[src/rtl/moviment_controller_if.sv]
// Request/status bundle between a floor-request source and moviment_controller.
interface moviment_controller_if #(
  parameter int unsigned FLOOR_W = 2
);
  logic               req_valid;
  logic [FLOOR_W-1:0] req_target;
  logic               req_ready;
  logic               stop;
  logic [FLOOR_W-1:0] floor;
  logic               direction;
  logic               moving;
  logic               door_open;
  logic               arrived;
  logic               req_err;

  modport master (
    output req_valid, req_target, stop,
    input  req_ready, floor, direction, moving, door_open, arrived, req_err
  );

  modport slave (
    input  req_valid, req_target, stop,
    output req_ready, floor, direction, moving, door_open, arrived, req_err
  );
endinterface

[src/rtl/moviment_controller.sv]
// Single-car movement controller: accepts one target floor at a time while idle,
// travels floor by floor with a per-floor timer, then holds the door open.
module moviment_controller #(
  parameter int unsigned FLOORS        = 4,
  parameter int unsigned FLOOR_W       = $clog2(FLOORS),
  parameter int unsigned TRAVEL_CYCLES = 8,
  parameter int unsigned DOOR_CYCLES   = 4
) (
  input  logic                  clk,
  input  logic                  rst,
  moviment_controller_if.slave  bus
);

  localparam int unsigned TMAX = (TRAVEL_CYCLES > DOOR_CYCLES) ? TRAVEL_CYCLES : DOOR_CYCLES;
  localparam int unsigned TW   = (TMAX > 1) ? $clog2(TMAX) : 1;

  localparam logic [TW-1:0]    LP_TRAVEL_LOAD = TW'(TRAVEL_CYCLES - 1);
  localparam logic [TW-1:0]    LP_DOOR_LOAD   = TW'(DOOR_CYCLES - 1);
  localparam logic [FLOOR_W:0] LP_FLOORS      = (FLOOR_W + 1)'(FLOORS);

  typedef enum logic [1:0] {
    S_IDLE,
    S_MOVING,
    S_DOOR
  } state_t;

  state_t             r_state;
  logic [FLOOR_W-1:0] r_floor;
  logic [FLOOR_W-1:0] r_target;
  logic [TW-1:0]      r_timer;
  logic               r_direction;
  logic               r_moving;
  logic               r_door_open;
  logic               r_arrived;
  logic               r_req_err;

  logic               w_out_of_range;
  logic [FLOOR_W-1:0] w_step_floor;

  // Extra bit so FLOORS itself is representable when FLOORS is a power of two.
  assign w_out_of_range = ({1'b0, bus.req_target} >= LP_FLOORS);
  assign w_step_floor   = r_direction ? (r_floor + FLOOR_W'(1)) : (r_floor - FLOOR_W'(1));

  always_ff @(posedge clk) begin
    if (rst) begin
      r_state     <= S_IDLE;
      r_floor     <= '0;
      r_target    <= '0;
      r_timer     <= '0;
      r_direction <= 1'b1;
      r_moving    <= 1'b0;
      r_door_open <= 1'b0;
      r_arrived   <= 1'b0;
      r_req_err   <= 1'b0;
    end else begin
      r_arrived <= 1'b0;
      r_req_err <= 1'b0;
      case (r_state)
        S_IDLE: begin
          if (bus.req_valid) begin
            if (w_out_of_range) begin
              r_req_err <= 1'b1;
            end else if (bus.req_target == r_floor) begin
              r_state     <= S_DOOR;
              r_timer     <= LP_DOOR_LOAD;
              r_arrived   <= 1'b1;
              r_door_open <= 1'b1;
            end else begin
              r_direction <= (bus.req_target > r_floor);
              r_target    <= bus.req_target;
              r_timer     <= LP_TRAVEL_LOAD;
              r_state     <= S_MOVING;
              r_moving    <= 1'b1;
            end
          end
        end
        S_MOVING: begin
          if (!bus.stop) begin
            if (r_timer == '0) begin
              r_floor <= w_step_floor;
              if (w_step_floor == r_target) begin
                r_state     <= S_DOOR;
                r_timer     <= LP_DOOR_LOAD;
                r_arrived   <= 1'b1;
                r_moving    <= 1'b0;
                r_door_open <= 1'b1;
              end else begin
                r_timer <= LP_TRAVEL_LOAD;
              end
            end else begin
              r_timer <= r_timer - TW'(1);
            end
          end
        end
        S_DOOR: begin
          if (r_timer == '0) begin
            r_state     <= S_IDLE;
            r_door_open <= 1'b0;
          end else begin
            r_timer <= r_timer - TW'(1);
          end
        end
        default: begin
          r_state     <= S_IDLE;
          r_moving    <= 1'b0;
          r_door_open <= 1'b0;
        end
      endcase
    end
  end

  assign bus.req_ready = (r_state == S_IDLE);
  assign bus.floor     = r_floor;
  assign bus.direction = r_direction;
  assign bus.moving    = r_moving;
  assign bus.door_open = r_door_open;
  assign bus.arrived   = r_arrived;
  assign bus.req_err   = r_req_err;

endmodule

[src/flat_wrapper.sv]
// flat-port wrapper written by rule: the top's interface ports become plain ports
module moviment_controller_flat 
#(
  parameter int unsigned FLOORS        = 4,
  parameter int unsigned FLOOR_W       = $clog2(FLOORS),
  parameter int unsigned TRAVEL_CYCLES = 8,
  parameter int unsigned DOOR_CYCLES   = 4
)
  (clk, rst, bus_req_valid, bus_req_target, bus_stop, bus_req_ready, bus_floor, bus_direction, bus_moving, bus_door_open, bus_arrived, bus_req_err);
  moviment_controller_if #(.FLOOR_W(FLOOR_W)) bus_i ();
  input  logic clk;
  input  logic rst;
  input wire logic [$bits(bus_i.req_valid)-1:0] bus_req_valid;
  input wire logic [$bits(bus_i.req_target)-1:0] bus_req_target;
  input wire logic [$bits(bus_i.stop)-1:0] bus_stop;
  output wire logic [$bits(bus_i.req_ready)-1:0] bus_req_ready;
  output wire logic [$bits(bus_i.floor)-1:0] bus_floor;
  output wire logic [$bits(bus_i.direction)-1:0] bus_direction;
  output wire logic [$bits(bus_i.moving)-1:0] bus_moving;
  output wire logic [$bits(bus_i.door_open)-1:0] bus_door_open;
  output wire logic [$bits(bus_i.arrived)-1:0] bus_arrived;
  output wire logic [$bits(bus_i.req_err)-1:0] bus_req_err;
  assign bus_i.req_valid = bus_req_valid;
  assign bus_i.req_target = bus_req_target;
  assign bus_i.stop = bus_stop;
  assign bus_req_ready = bus_i.req_ready;
  assign bus_floor = bus_i.floor;
  assign bus_direction = bus_i.direction;
  assign bus_moving = bus_i.moving;
  assign bus_door_open = bus_i.door_open;
  assign bus_arrived = bus_i.arrived;
  assign bus_req_err = bus_i.req_err;
  moviment_controller #(.FLOORS(FLOORS), .FLOOR_W(FLOOR_W), .TRAVEL_CYCLES(TRAVEL_CYCLES), .DOOR_CYCLES(DOOR_CYCLES)) u_core (.clk(clk), .rst(rst), .bus(bus_i));
endmodule
[config.mk]
export PLATFORM = ihp-sg13g2
export DESIGN_NAME = moviment_controller_flat
export DESIGN_NICKNAME = d
export VERILOG_FILES = /design/src/rtl/moviment_controller_if.sv /design/src/rtl/moviment_controller.sv /design/src/flat_wrapper.sv
export SDC_FILE = /design/constraint.sdc
export NUM_CORES = 1
export LEC_CHECK = 0
export BUFFER_PORTS_ARGS = -buffer_cell sg13g2_buf_2
export CAP_MARGIN = 15
export CORE_MARGIN = 35
export CORE_UTILIZATION = 35
export DETAILED_ROUTE_END_ITERATION = 8
export GPL_ROUTABILITY_DRIVEN = 0
export SLEW_MARGIN = 0
export SYNTH_ARGS = -nofsm -noshare
export SYNTH_HDL_FRONTEND = slang
export SYNTH_SLANG_ARGS = --single-unit
export TNS_END_PERCENT = 100
[constraint.sdc]
create_clock -name clk -period 3.09 [get_ports clk]
set_clock_uncertainty 0.1 [all_clocks]
set_input_delay 0.618 -clock clk [delete_from_list [all_inputs] [get_ports clk]]
set_output_delay 0.618 -clock clk [all_outputs]
set_load 0.05 [all_outputs]
== After elaboration in Yosys (flattened, before gate mapping) ==
Index checks and enable logic that the tools add are counted.

* $add $sub $neg: 3
* Order comparisons: 1
* Eq/ne operators: 12
* Mux-type cells: 34
* Bitwise gates (word level): 3
* Reductions and logical operators: 9

{| class="wikitable"
|+ Operator list
! kind !! number
|-
| $mux W3 || 6
|-
| $mux W1 || 16
|-
| $mux W2 || 7
|-
| $reduce_and A6 Y1 || 2
|-
| $pmux W3 S3 || 1
|-
| $ne A2 B1 Y1 const B || 4
|-
| $ne A2 B2 Y1 const B || 4
|-
| $pmux W1 S3 || 2
|-
| $pmux W2 S3 || 1
|-
| $reduce_and A3 Y1 || 2
|-
| $reduce_and A5 Y1 || 1
|-
| $eq A2 B2 Y1 || 2
|-
| $reduce_and A4 Y1 || 1
|-
| $logic_not A3 Y1 || 1
|-
| $not A1 Y1 || 3
|-
| $reduce_bool A3 Y1 || 1
|-
| $sub A3 B1 Y3 const B || 1
|-
| $add A2 B1 Y2 const B || 1
|-
| $eq A2 B1 Y1 const B || 1
|-
| $eq A2 B2 Y1 const B || 1
|-
| $gt A2 B2 Y1 || 1
|-
| $logic_not A2 Y1 || 1
|-
| $pmux W1 S2 || 1
|-
| $sub A2 B1 Y2 const B || 1
|}

* Register bits: 13
* Input port bits: 6
* Output and inout port bits: 8
* Word-level logic and storage cells: 70

== Depth between registers and ports, before layout ==
Gate-level depths: netlist of run 1.

* Word-level depth: 7
* Mapped depth: 7
* Depth with buffers taken out: 5

== Worst setup path before layout of run 1 ==
No wires, ideal clock.

* Path type: input to register
* From: input bus_req_target[0]
* To: register u_core.r_moving, in the netlist u_core.bus.moving
* Library setup time: 0.138 ns
* Data arrival time: 1.190 ns
* Required time: 2.852 ns
* Slack: 1.662 ns
* Stages on the path: 6
* Path buffers: 1
* Path through: xnor2_1 > and2_1 > buf_2 > a21oi_1 > nand4_1 > a221oi_1

* Cells in the longest elaborated chain, start to end: 3

{| class="wikitable"
|+ RTL lines
! item !! RTL line !! RTL
|-
| start: declaration || flat_wrapper.sv:14 || <nowiki>input wire logic [$bits(bus_i.req_target)-1:0] bus_req_target;</nowiki>
|-
| $eq A2 B2 Y1 || moviment_controller.sv:63 || <nowiki>end else if (bus.req_target == r_floor) begin</nowiki>
|-
| $ne A2 B2 Y1 (no line) || - ||
|-
| $reduce_and A6 Y1 (no line) || - ||
|-
| end signal: assignment || moviment_controller.sv:51 || <nowiki>r_moving <= 1'b0;</nowiki>
|-
| end signal: assignment || moviment_controller.sv:73 || <nowiki>r_moving <= 1'b1;</nowiki>
|-
| end signal: assignment || moviment_controller.sv:85 || <nowiki>r_moving <= 1'b0;</nowiki>
|-
| end: declaration || moviment_controller.sv:32 || <nowiki>logic r_moving;</nowiki>
|}

Every way passes these cells.
A chain may end at the register's enable or synchronous reset.

== Final worst setup path of run 1 ==
* From: register u_core.r_state[1]
* To: output bus_req_ready

* Cells in the longest elaborated chain, start to end: 1

{| class="wikitable"
|+ RTL lines
! item !! RTL line !! RTL
|-
| start: declaration || moviment_controller.sv:27 || <nowiki>state_t r_state;</nowiki>
|-
| start signal: assignment || moviment_controller.sv:46 || <nowiki>r_state <= S_IDLE;</nowiki>
|-
| start signal: assignment || moviment_controller.sv:64 || <nowiki>r_state <= S_DOOR;</nowiki>
|-
| start signal: assignment || moviment_controller.sv:72 || <nowiki>r_state <= S_MOVING;</nowiki>
|-
| $logic_not A2 Y1 || moviment_controller.sv:112 || <nowiki>assign bus.req_ready = (r_state == S_IDLE);</nowiki>
|-
| end: declaration || flat_wrapper.sv:16 || <nowiki>output wire logic [$bits(bus_i.req_ready)-1:0] bus_req_ready;</nowiki>
|}

Every way passes these cells.

==> qor.txt, run 1 <==
Hold_buf cts = 0
Metal2 WL = 1.48 mm
Worst setup startpoint = u_core.r_state[1]$_SDFFE_PP0P_
Final worst slack = 1.67 ns
Core Footprint = 0.00401 mm^2
Worst-skew pair later-pin latency = 0.17 ns
Overflow left after global routing = 0
Max-slew violations = 0
Clock power share = 10.4%
Worst Setup End Kind = output pin
Switching Power = 0.162 mW
Internal = 0.348 mW
Unrepaired setup endpoints after global routing = no
H-tree levels = 1
Die Width = 137 um
DR iter-0 viols = 8
Pins over their fanout limit = 0
P_leak = 143 nW
Synth top area share = 40.9%
Vias per Instance = 5.50
Worst Path Arrival = 0.70 ns
Final setup violation count = 0
Register area share after synthesis = 40.9%
Global Route Metal3 Usage = 3.65%
Status = completed
Reg2Reg Depth = 5
Filler instances = 270
Vias in the first global route = 743
Top cell type by total area after synthesis = dfrbpq_1
Fin crit share = 45.9%
Wire per inst = 21.1 um
RR Startpoint = u_core.r_state[0]$_SDFFE_PP0P_
Setup CP Type = reg2out
Top cells by area, synth = dfrbpq_1 41%, o21ai_1 6.4%, nand2_1 5.6%, xnor2_1 5.6%, a221oi_1 4.7%
Grt Metal2 use = 5.07%
Diode count = 0
Synth cell types = 29
Post-CTS setup buffers = 0
Comb pwr share = 33.7%
Mapped Cells = 107
Count of state elements after synthesis = 13
Largest net degree at the start of global routing = 9
Clk root buf = buf_2
Synth warn = 1
Initial antenna violation count = 0
Worst R2R End = u_core.r_state[0]$_SDFFE_PP0P_
Resized cells post-CTS = 0
CTS tree = built
Slew margin rel. = 88.9%
Clock sinks = 13
IR drop worst, VDD = 1340 uV
PwrDens = 291 mW/mm^2
Site row count = 16
Sequential power share = 55.8%
Inserted Clock Buffers = 3
Hold Fails Final Rpt = 0
Via count = 731
Mapped cell area = 0.00156 mm^2
Hold_ws = 0.244 ns
Post-detail-place hpwl = 2.34 mm
Layout Nets = 140
Reg area = 637 um^2
Post-Syn Area per Cell = 14.6 um^2
Crit path time final = 1.42 ns
All-Layer GR Usage = 2.14%
Switching Share = 31.7%
Routed length on Metal3 = 1.28 mm
Layout area overhead = 12.3%
Gr busiest metal = Metal2
CTS Buffer Depth = 2
Number of iterations in the first detailed-routing pass = 4
Post-Route Setup TNS = 0 ns
Global-route wire length before repair = 4.45 mm
Num tapcells = 0
Slew @ Worst Pin = 0.278 ns
Crit start category = flip-flop
Final ANT Viol Nets = 0
Metal4 global-route usage = 0%
CP Data Required Time = 2.37 ns
Worst-path clk slew = 0.07 ns
Reg2reg setup slack = 1.81 ns
Num ports = 14
Max Cap Viol = 0
WL final = 2.81 mm
IO Port Bufs = 12
Place WS = 1.52 ns
Fmax achieved = 705 MHz
Initial Util = 38.9%
Die area = 0.0187 mm^2
Critical-path maximum fanout = 5
Metal4 routed WL = 40 um
# DRC = 0
CP endpoint = bus_req_ready
Footprint of the multi-input gates = 798 um^2
Hold/Removal Path Class = reg2reg
Share of cells above drive strength 1 = 14.3%
Die outline height = 137 um
-- critical path: stages, from the launching register on --
cell	delay [ns]
dfrbpq_1	0.23
nor2_2	0.12
buf_2	0.18
-- kinds of logic (layout without fill, tap and decap cells) --
group / after synthesis / in the layout / share of synthesized area [%]
buffers and inverters: 14 / 28 / 6.99
other: 2 / 14 / 0.931
muxes: 2 / 2 / 2.56
xor gates and xnor gates: 8 / 8 / 7.45
DFF: 13 / 13 / 40.9
and+or+nand+nor: 42 / 42 / 23.9
AOI/OAI and AO/OA: 26 / 26 / 17.3
-- sequential cells by signal, summed over array words and instances, names as in the netlist --
register / count
u_core.r_state: 2
u_core.bus.direction: 1
u_core.bus.arrived: 1
u_core.bus.door_open: 1
u_core.bus.moving: 1
u_core.r_target: 2
u_core.bus.floor: 2
u_core.r_timer: 3
-- stage by stage --
stage	power [mW]	instance area (um^2)	cells	util (%)
2_1_floorplan	0.428	1650	119	-
3_3_place_gp	0.459	1720	129	42.9
3_5_place_dp	0.462	1720	129	42.9
4_1_cts	0.516	1750	133	43.7
5_1_grt	0.542	1750	133	43.7
6_report	0.510	1750	133	43.7
-- power groups by stage --
stage	clock network (mW)	registers (mW)	logic (mW)
6_report	0.0532	0.285	0.172
5_1_grt	0.0644	0.287	0.190
4_1_cts	0.0580	0.285	0.173
3_5_place_dp	0	0.290	0.172
3_3_place_gp	0	0.289	0.170
2_1_floorplan	0	0.302	0.126
-- routing by layer --
metal / up-vias / share of wire (%)
Metal1: 415 / -
Metal2: 310 / 53
Metal3: 6 / 46
Metal4: 0 / 1.4
Metal5: - / 0
-- Yosys cell counts, drive strengths merged --
cell     n
nor4     2
nand2   12
nand2b   4
inv      8
nor2    10
xnor2    6
tielo    1
a21o     1
o21ai   11
or3      1
xor2     2
nor2b    3
tiehi    1
a22oi    2
nor3     3
and4     1
nand3    1
nand4    2
a21oi    7
a221oi   5
and3     1
mux2     2
and2     2
dfrbpq  13
buf      6
-- layout by cell type (no fill, tap or decap), drive strengths merged, types with 4 or more instances in the layout --
cell and n:
nor2 10, nand2b 4, o21ai 11, xnor2 6
inv 9, a21oi 7, nand2 12, buf 19
tiehi 13, dfrbpq 13, a221oi 5
-- area by class of cell --
type,count,share of cell area (%)
tie cells,14,5.80
clock inverters,1,0.311
multi-input cells,78,45.6
inverters,8,2.49
clock buffers,3,1.55
repair buffers,16,7.88
flip-flops and latches,13,36.4
-- worst min path at each step --
stage | startpoint | to | slack, ns | cells after the start
after detailed placement | u_core.r_target[1]$_SDFFE_PP0P_ | u_core.r_target[1]$_SDFFE_PP0P_ | 0.23 | 2
after floorplan | u_core.r_target[1]$_SDFFE_PP0P_ | u_core.r_target[1]$_SDFFE_PP0P_ | 0.19 | 2
final | u_core.r_target[1]$_SDFFE_PP0P_ | u_core.r_target[1]$_SDFFE_PP0P_ | 0.24 | 2
after CTS | u_core.r_target[1]$_SDFFE_PP0P_ | u_core.r_target[1]$_SDFFE_PP0P_ | 0.25 | 2
after global routing | u_core.r_state[1]$_SDFFE_PP0P_ | u_core.r_state[1]$_SDFFE_PP0P_ | 0.27 | 2
after global placement | u_core.r_timer[2]$_SDFFE_PP0P_ | u_core.r_timer[2]$_SDFFE_PP0P_ | 0.22 | 2
Note: power is estimated with default switching activity, not from simulation.
==> inputs of run 2 (changes only) <==
==> constraint.sdc (replaced) <==
create_clock -name clk -period 1.45 [get_ports clk]
set_clock_uncertainty 0.1 [all_clocks]
set_input_delay 0.29 -clock clk [delete_from_list [all_inputs] [get_ports clk]]
set_output_delay 0.29 -clock clk [all_outputs]
set_load 0.05 [all_outputs]
==> qor.txt, run 2 (synthesis results as in run 1) <==
Max-slew violations = 0 (unchanged)
Setup CP Type = reg2reg
Largest register FFs = 3 (unchanged)
Commonest cells after routing, fill and taps aside = 15 x buf_2, 13 x dfrbpq_1, 13 x tiehi
Site row count = 16 (unchanged)
Wire per inst = 21.8 um (+3.2%)
H-tree levels = 1 (unchanged)
All-Layer GR Usage = 2.18% (+0.038 points)
PwrDens = 626 mW/mm^2 (+110%)
Worst-skew pair later-pin latency = 0.18 ns (about the same)
Reg area = 637 um^2 (unchanged)
Vias per Instance = 5.73 (+4.2%)
CTS Buffer Depth = 2 (unchanged)
Slew margin rel. = 89.7% (+0.82 points)
Fmax achieved = 805 MHz
Global-route wire length before repair = 4.49 mm (+0.97%)
Layout Nets = 140 (unchanged)
Critical-path maximum fanout = 5 (unchanged)
Slew @ Worst Pin = 0.257 ns (-0.0206 ns)
Diode count = 0 (unchanged)
Metal4 routed WL = 76 um (+90%)
IR drop worst, VDD = 5700 uV (+330%)
Unrepaired setup endpoints after global routing = no
Resized cells post-CTS = 0 (unchanged)
Pins over their fanout limit = 0 (unchanged)
Slowest CP cell = dfrbpq_1
Fin crit share = 85.7%
Worst-path clk slew = 0.09 ns (+0.02 ns)
Biggest register = u_core.r_timer
Metal2 WL = 1.48 mm (+0.14%)
Most common cell after layout, fill and taps aside = buf_2
Number of iterations in the first detailed-routing pass = 4 (unchanged)
Max Cap Viol = 0 (unchanged)
Largest delay contributor family on the critical path = flip-flops
CP Data Required Time = 1.41 ns (-0.96 ns)
CTS tree = built
Routed length on Metal3 = 1.33 mm (+3.9%)
Post-detail-place hpwl = 2.34 mm (-0.23%)
Crit path depth = 5 (+3)
Initial Util = 38.9% (unchanged)
Initial antenna violation count = 0 (unchanged)
Post-CTS setup buffers = 0 (unchanged)
Final worst slack = 0.207 ns (-1.46 ns)
Num tapcells = 0 (unchanged)
Critical path, cell by cell = xnor2_1, xnor2_1, mux2_2, a21o_1, a221oi_1
Place WS = 0.185 ns (-1.34 ns)
Crit start category = flip-flop
Hold/Removal Path Class = in2reg
Final ANT Viol Nets = 0 (unchanged)
Hold Fails Final Rpt = 0 (unchanged)
Clock sinks = 13 (unchanged)
Worst Setup End Kind = flip-flop
Via count = 762 (+4.2%)
Reg2Reg Depth = 5 (unchanged)
Status = completed
WP buf/inv = 0 (-1)
Post-Route Setup TNS = 0 ns (unchanged)
Clk root buf = buf_2
Largest net degree at the start of global routing = 9 (unchanged)
Final setup violation count = 0 (unchanged)
Die outline height = 137 um (unchanged)
WL final = 2.90 mm (+3.2%)
Reg2reg setup slack = 0.21 ns (-1.60 ns)
Die Width = 137 um (unchanged)
Most Frequent Cell on Critical Path = xnor2_1
Worst hold stages = 2 (unchanged)
Worst Path Arrival = 1.20 ns (+0.50 ns)
Hold_buf cts = 0 (unchanged)
Core Footprint = 0.00401 mm^2 (unchanged)
# DRC = 0 (unchanged)
Crit path time final = 1.24 ns
Share of cells above drive strength 1 = 14.3% (unchanged)
Overflow left after global routing = 0 (unchanged)
Vias in the first global route = 742 (-0.13%)
Num ports = 14 (unchanged)
Peak per-stage delay on the critical path = 0.27 ns (+0.04 ns)
Layout area overhead = 12.3% (unchanged)
DR iter-0 viols = 25 (+17)
Filler instances = 259 (-4.1%)
Die area = 0.0187 mm^2 (unchanged)
Footprint of the multi-input gates = 798 um^2 (unchanged)
P_leak = 145 nW (+1.4%)
Inserted Clock Buffers = 3 (unchanged)
IO Port Bufs = 12 (unchanged)
## run 2: cell counts in the layout (fill, tap and decap cells not counted)
Identical to the previous run, type by type.
## run 2: stage by stage
stage          std cells  cell area (um^2)  utilization, %  hold slack, ns  total power [mW]
2_1_floorplan        119              1650               -           0.193             0.912
3_3_place_gp         129              1720            42.9           0.217             0.980
3_5_place_dp         129              1720            42.9           0.215             0.983
4_1_cts              133              1750            43.7           0.159              1.10
5_1_grt              133              1750            43.7           0.151              1.16
6_report             133              1750            43.7           0.163              1.10
## run 2: final timing paths
| path | to | startpoint |
|---|---|---|
| setup / recovery | u_core.r_state[0]$_SDFFE_PP0P_ | u_core.bus.floor[1]$_SDFFE_PP0P_ |
| hold / removal | u_core.r_timer[2]$_SDFFE_PP0P_ | rst |
| setup reg to reg | u_core.r_state[0]$_SDFFE_PP0P_ | u_core.bus.floor[1]$_SDFFE_PP0P_ |
| hold reg to reg | u_core.r_timer[2]$_SDFFE_PP0P_ | u_core.r_timer[2]$_SDFFE_PP0P_ |
## run 2: layout make-up
class / instances / share of cell area, %
Sequential cell: 13 / 36.4
Tie cell: 14 / 5.80
Multi-Input combinational cell: 78 / 45.6
Timing Repair Buffer: 16 / 7.88
Clock inverter: 1 / 0.311
Clock buffer: 3 / 1.55
Inverter: 8 / 2.49
## run 2: worst register-to-register path: stages, from the launching register on
cell,delay [ns]
dfrbpq_1,0.27
xnor2_1,0.12
xnor2_1,0.14
mux2_2,0.23
a21o_1,0.13
a221oi_1,0.13
## run 2: power breakdown
part           internal (mW)  switching, mW
clock network         0.0440         0.0815
registers              0.564         0.0474
logic                  0.132          0.227
## run 2: metal layers
metal	vias to the layer above	GRT usage (%)	part of all wire [%]
Metal3	24	3.84	46
Metal2	322	5.00	51
Metal1	414	-	-
Metal4	2	0	2.6
Metal5	-	0	0.10
==> inputs of run 3 (changes only) <==
--- a/config.mk
+++ b/config.mk
@@ -11,6 +11,7 @@
 export CORE_UTILIZATION = 35
 export DETAILED_ROUTE_END_ITERATION = 8
 export GPL_ROUTABILITY_DRIVEN = 0
+export GPL_TIMING_DRIVEN = 0
 export SLEW_MARGIN = 0
 export SYNTH_ARGS = -nofsm -noshare
 export SYNTH_HDL_FRONTEND = slang
==> qor.txt, run 3 (synthesis results as in run 1) <==
All-Layer GR Usage = 2.28% (+0.098 points)
DR iter-0 viols = 21 (-16%)
Core Footprint = 0.00401 mm^2 (unchanged)
PwrDens = 618 mW/mm^2 (-1.3%)
WP buf/inv = 5 (+5)
Status = completed
Post-detail-place hpwl = 2.45 mm (+4.7%)
IR drop worst, VDD = 2520 uV (-56%)
Slew margin rel. = 88.6% (-1.1 points)
Internal = 0.766 mW (+3.5%)
Wire per inst = 21.0 um (-3.4%)
CP Data Required Time = 1.39 ns (-0.02 ns)
Vias per Instance = 5.60 (-2.2%)
Slowest CP cell = dfrbpq_1
Hold Fails Final Rpt = 0 (unchanged)
Final setup violation count = 0 (unchanged)
Site row count = 16 (unchanged)
Clock sinks = 13 (unchanged)
Layout Nets = 146 (+4.3%)
CTS tree = built
Unrepaired setup endpoints after global routing = no
Sequential power share = 53.6% (-2.1 points)
Peak per-stage delay on the critical path = 0.22 ns (-0.05 ns)
Worst-skew pair later-pin latency = 0.17 ns (about the same)
Most common cell after layout, fill and taps aside = buf_2
Comb pwr share = 35.9% (+3.1 points)
Slew @ Worst Pin = 0.286 ns (+0.0285 ns)
Die Width = 137 um (unchanged)
Number of iterations in the first detailed-routing pass = 4 (unchanged)
Num tapcells = 0 (unchanged)
Clock power share = 10.5% (-1.0 points)
Post-Route Setup TNS = 0 ns (unchanged)
Global-route wire length before repair = 4.79 mm (+6.6%)
Setup CP Type = reg2reg
Switching Share = 31.9% (-0.61 points)
Via count = 779 (+2.2%)
Worst Setup End Kind = flip-flop
Layout area overhead = 16.8%
Crit path time final = 1.34 ns (+0.0995 ns)
Commonest cells after routing, fill and taps aside = 20 x buf_2, 13 x dfrbpq_1, 13 x tiehi
Switching Power = 0.359 mW (+0.68%)
Place WS = 0.0544 ns (-0.131 ns)
Final worst slack = 0.108 ns (-0.0995 ns)
Biggest register = u_core.r_timer
# DRC = 0 (unchanged)
Pins over their fanout limit = 0 (unchanged)
Most Frequent Cell on Critical Path = buf_2
Worst-path clk slew = 0.08 ns (about the same)
Fmax achieved = 745 MHz (-7.4%)
Fin crit share = 92.6% (+6.9 points)
Largest net degree at the start of global routing = 9 (unchanged)
Clk root buf = buf_2
Final ANT Viol Nets = 0 (unchanged)
Largest register FFs = 3 (unchanged)
Worst Path Arrival = 1.28 ns (+0.08 ns)
WL final = 2.92 mm (+0.97%)
Power Total = 1.13 mW (+2.6%)
Crit start category = flip-flop
Hold_buf cts = 0 (unchanged)
Num ports = 14 (unchanged)
Critical path, cell by cell = buf_2, buf_2, inv_1, nand3_1, buf_2, buf_1, nand2_1, a221oi_1
Inserted Clock Buffers = 3 (unchanged)
Max-slew violations = 0 (unchanged)
Die area = 0.0187 mm^2 (unchanged)
IO Port Bufs = 12 (unchanged)
Initial antenna violation count = 0 (unchanged)
Largest delay contributor family on the critical path = buffers and inverters
Hold/Removal Path Class = in2reg
CTS Buffer Depth = 2 (unchanged)
Diode count = 0 (unchanged)
Share of cells above drive strength 1 = 18.0% (+3.7 points)
H-tree levels = 1 (unchanged)
Vias in the first global route = 816 (+10%)
P_leak = 139 nW (-3.7%)
Overflow left after global routing = 0 (unchanged)
Initial Util = 38.9% (unchanged)
Max Cap Viol = 0 (unchanged)
Critical-path maximum fanout = 8 (+3)
Filler instances = 268 (+3.5%)
Die outline height = 137 um (unchanged)
-- run 3: worst register-to-register path, stage delays in order, from the launching register on --
cell and delay (ns):
dfrbpq_1 0.22, buf_2 0.09, buf_2 0.12, inv_1 0.08, nand3_1 0.05, buf_2 0.09, buf_1 0.16, nand2_1 0.13
a221oi_1 0.18
-- run 3: per-stage QoR --
step	util (%)	hold WS, ns	area, um^2	instances
global placement	43.8	0.216	1750	131
global route	45.4	0.184	1820	139
finish	45.4	0.196	1820	139
floorplan	-	0.193	1650	119
CTS	45.3	0.185	1820	139
detailed placement	44.5	0.216	1780	135
-- run 3: final cells by class --
type / instances / area [um^2] / area share (%)
buffer: 6 / 65.3 / 3.59
clock buffer: 3 / 27.2 / 1.50
clock inverter: 1 / 5.44 / 0.299
inverter: 8 / 43.5 / 2.39
multi-input combinational: 78 / 798 / 43.9
sequential: 13 / 637 / 35.0
tie: 14 / 102 / 5.58
timing repair buffer: 16 / 142 / 7.78
-- run 3: per-layer routing --
metal	routed length, um	GRT usage [%]
Metal3	1340	4.00
Metal5	0	0
Metal4	41	0
Metal2	1550	5.24
-- run 3: worst paths after layout --
path	slack, ns	to	start	cells after the start
max	0.11	u_core.r_timer[1]$_SDFFE_PP0P_	u_core.r_state[1]$_SDFFE_PP0P_	8
min	0.20	u_core.r_target[0]$_SDFFE_PP0P_	bus_req_target[0]	3
max reg2reg	0.11	u_core.r_timer[1]$_SDFFE_PP0P_	u_core.r_state[1]$_SDFFE_PP0P_	8
min reg2reg	0.24	u_core.r_timer[2]$_SDFFE_PP0P_	u_core.r_timer[2]$_SDFFE_PP0P_	2
-- run 3: power by group through the flow --
stage	combinational (mW)	sequential (mW)	clock, mW
6_report	0.404	0.603	0.119
5_1_grt	0.444	0.609	0.141
4_1_cts	0.403	0.602	0.128
3_5_place_dp	0.402	0.614	0
3_3_place_gp	0.385	0.612	0
2_1_floorplan	0.269	0.643	0
-- run 3: repair_timing --
item / CTS / global route
gates resized for setup: 0 / 2
setup endpoints to repair: 0 / 3
endpoints found under the hold margin: 0 / 0
setup buffers: 0 / 0
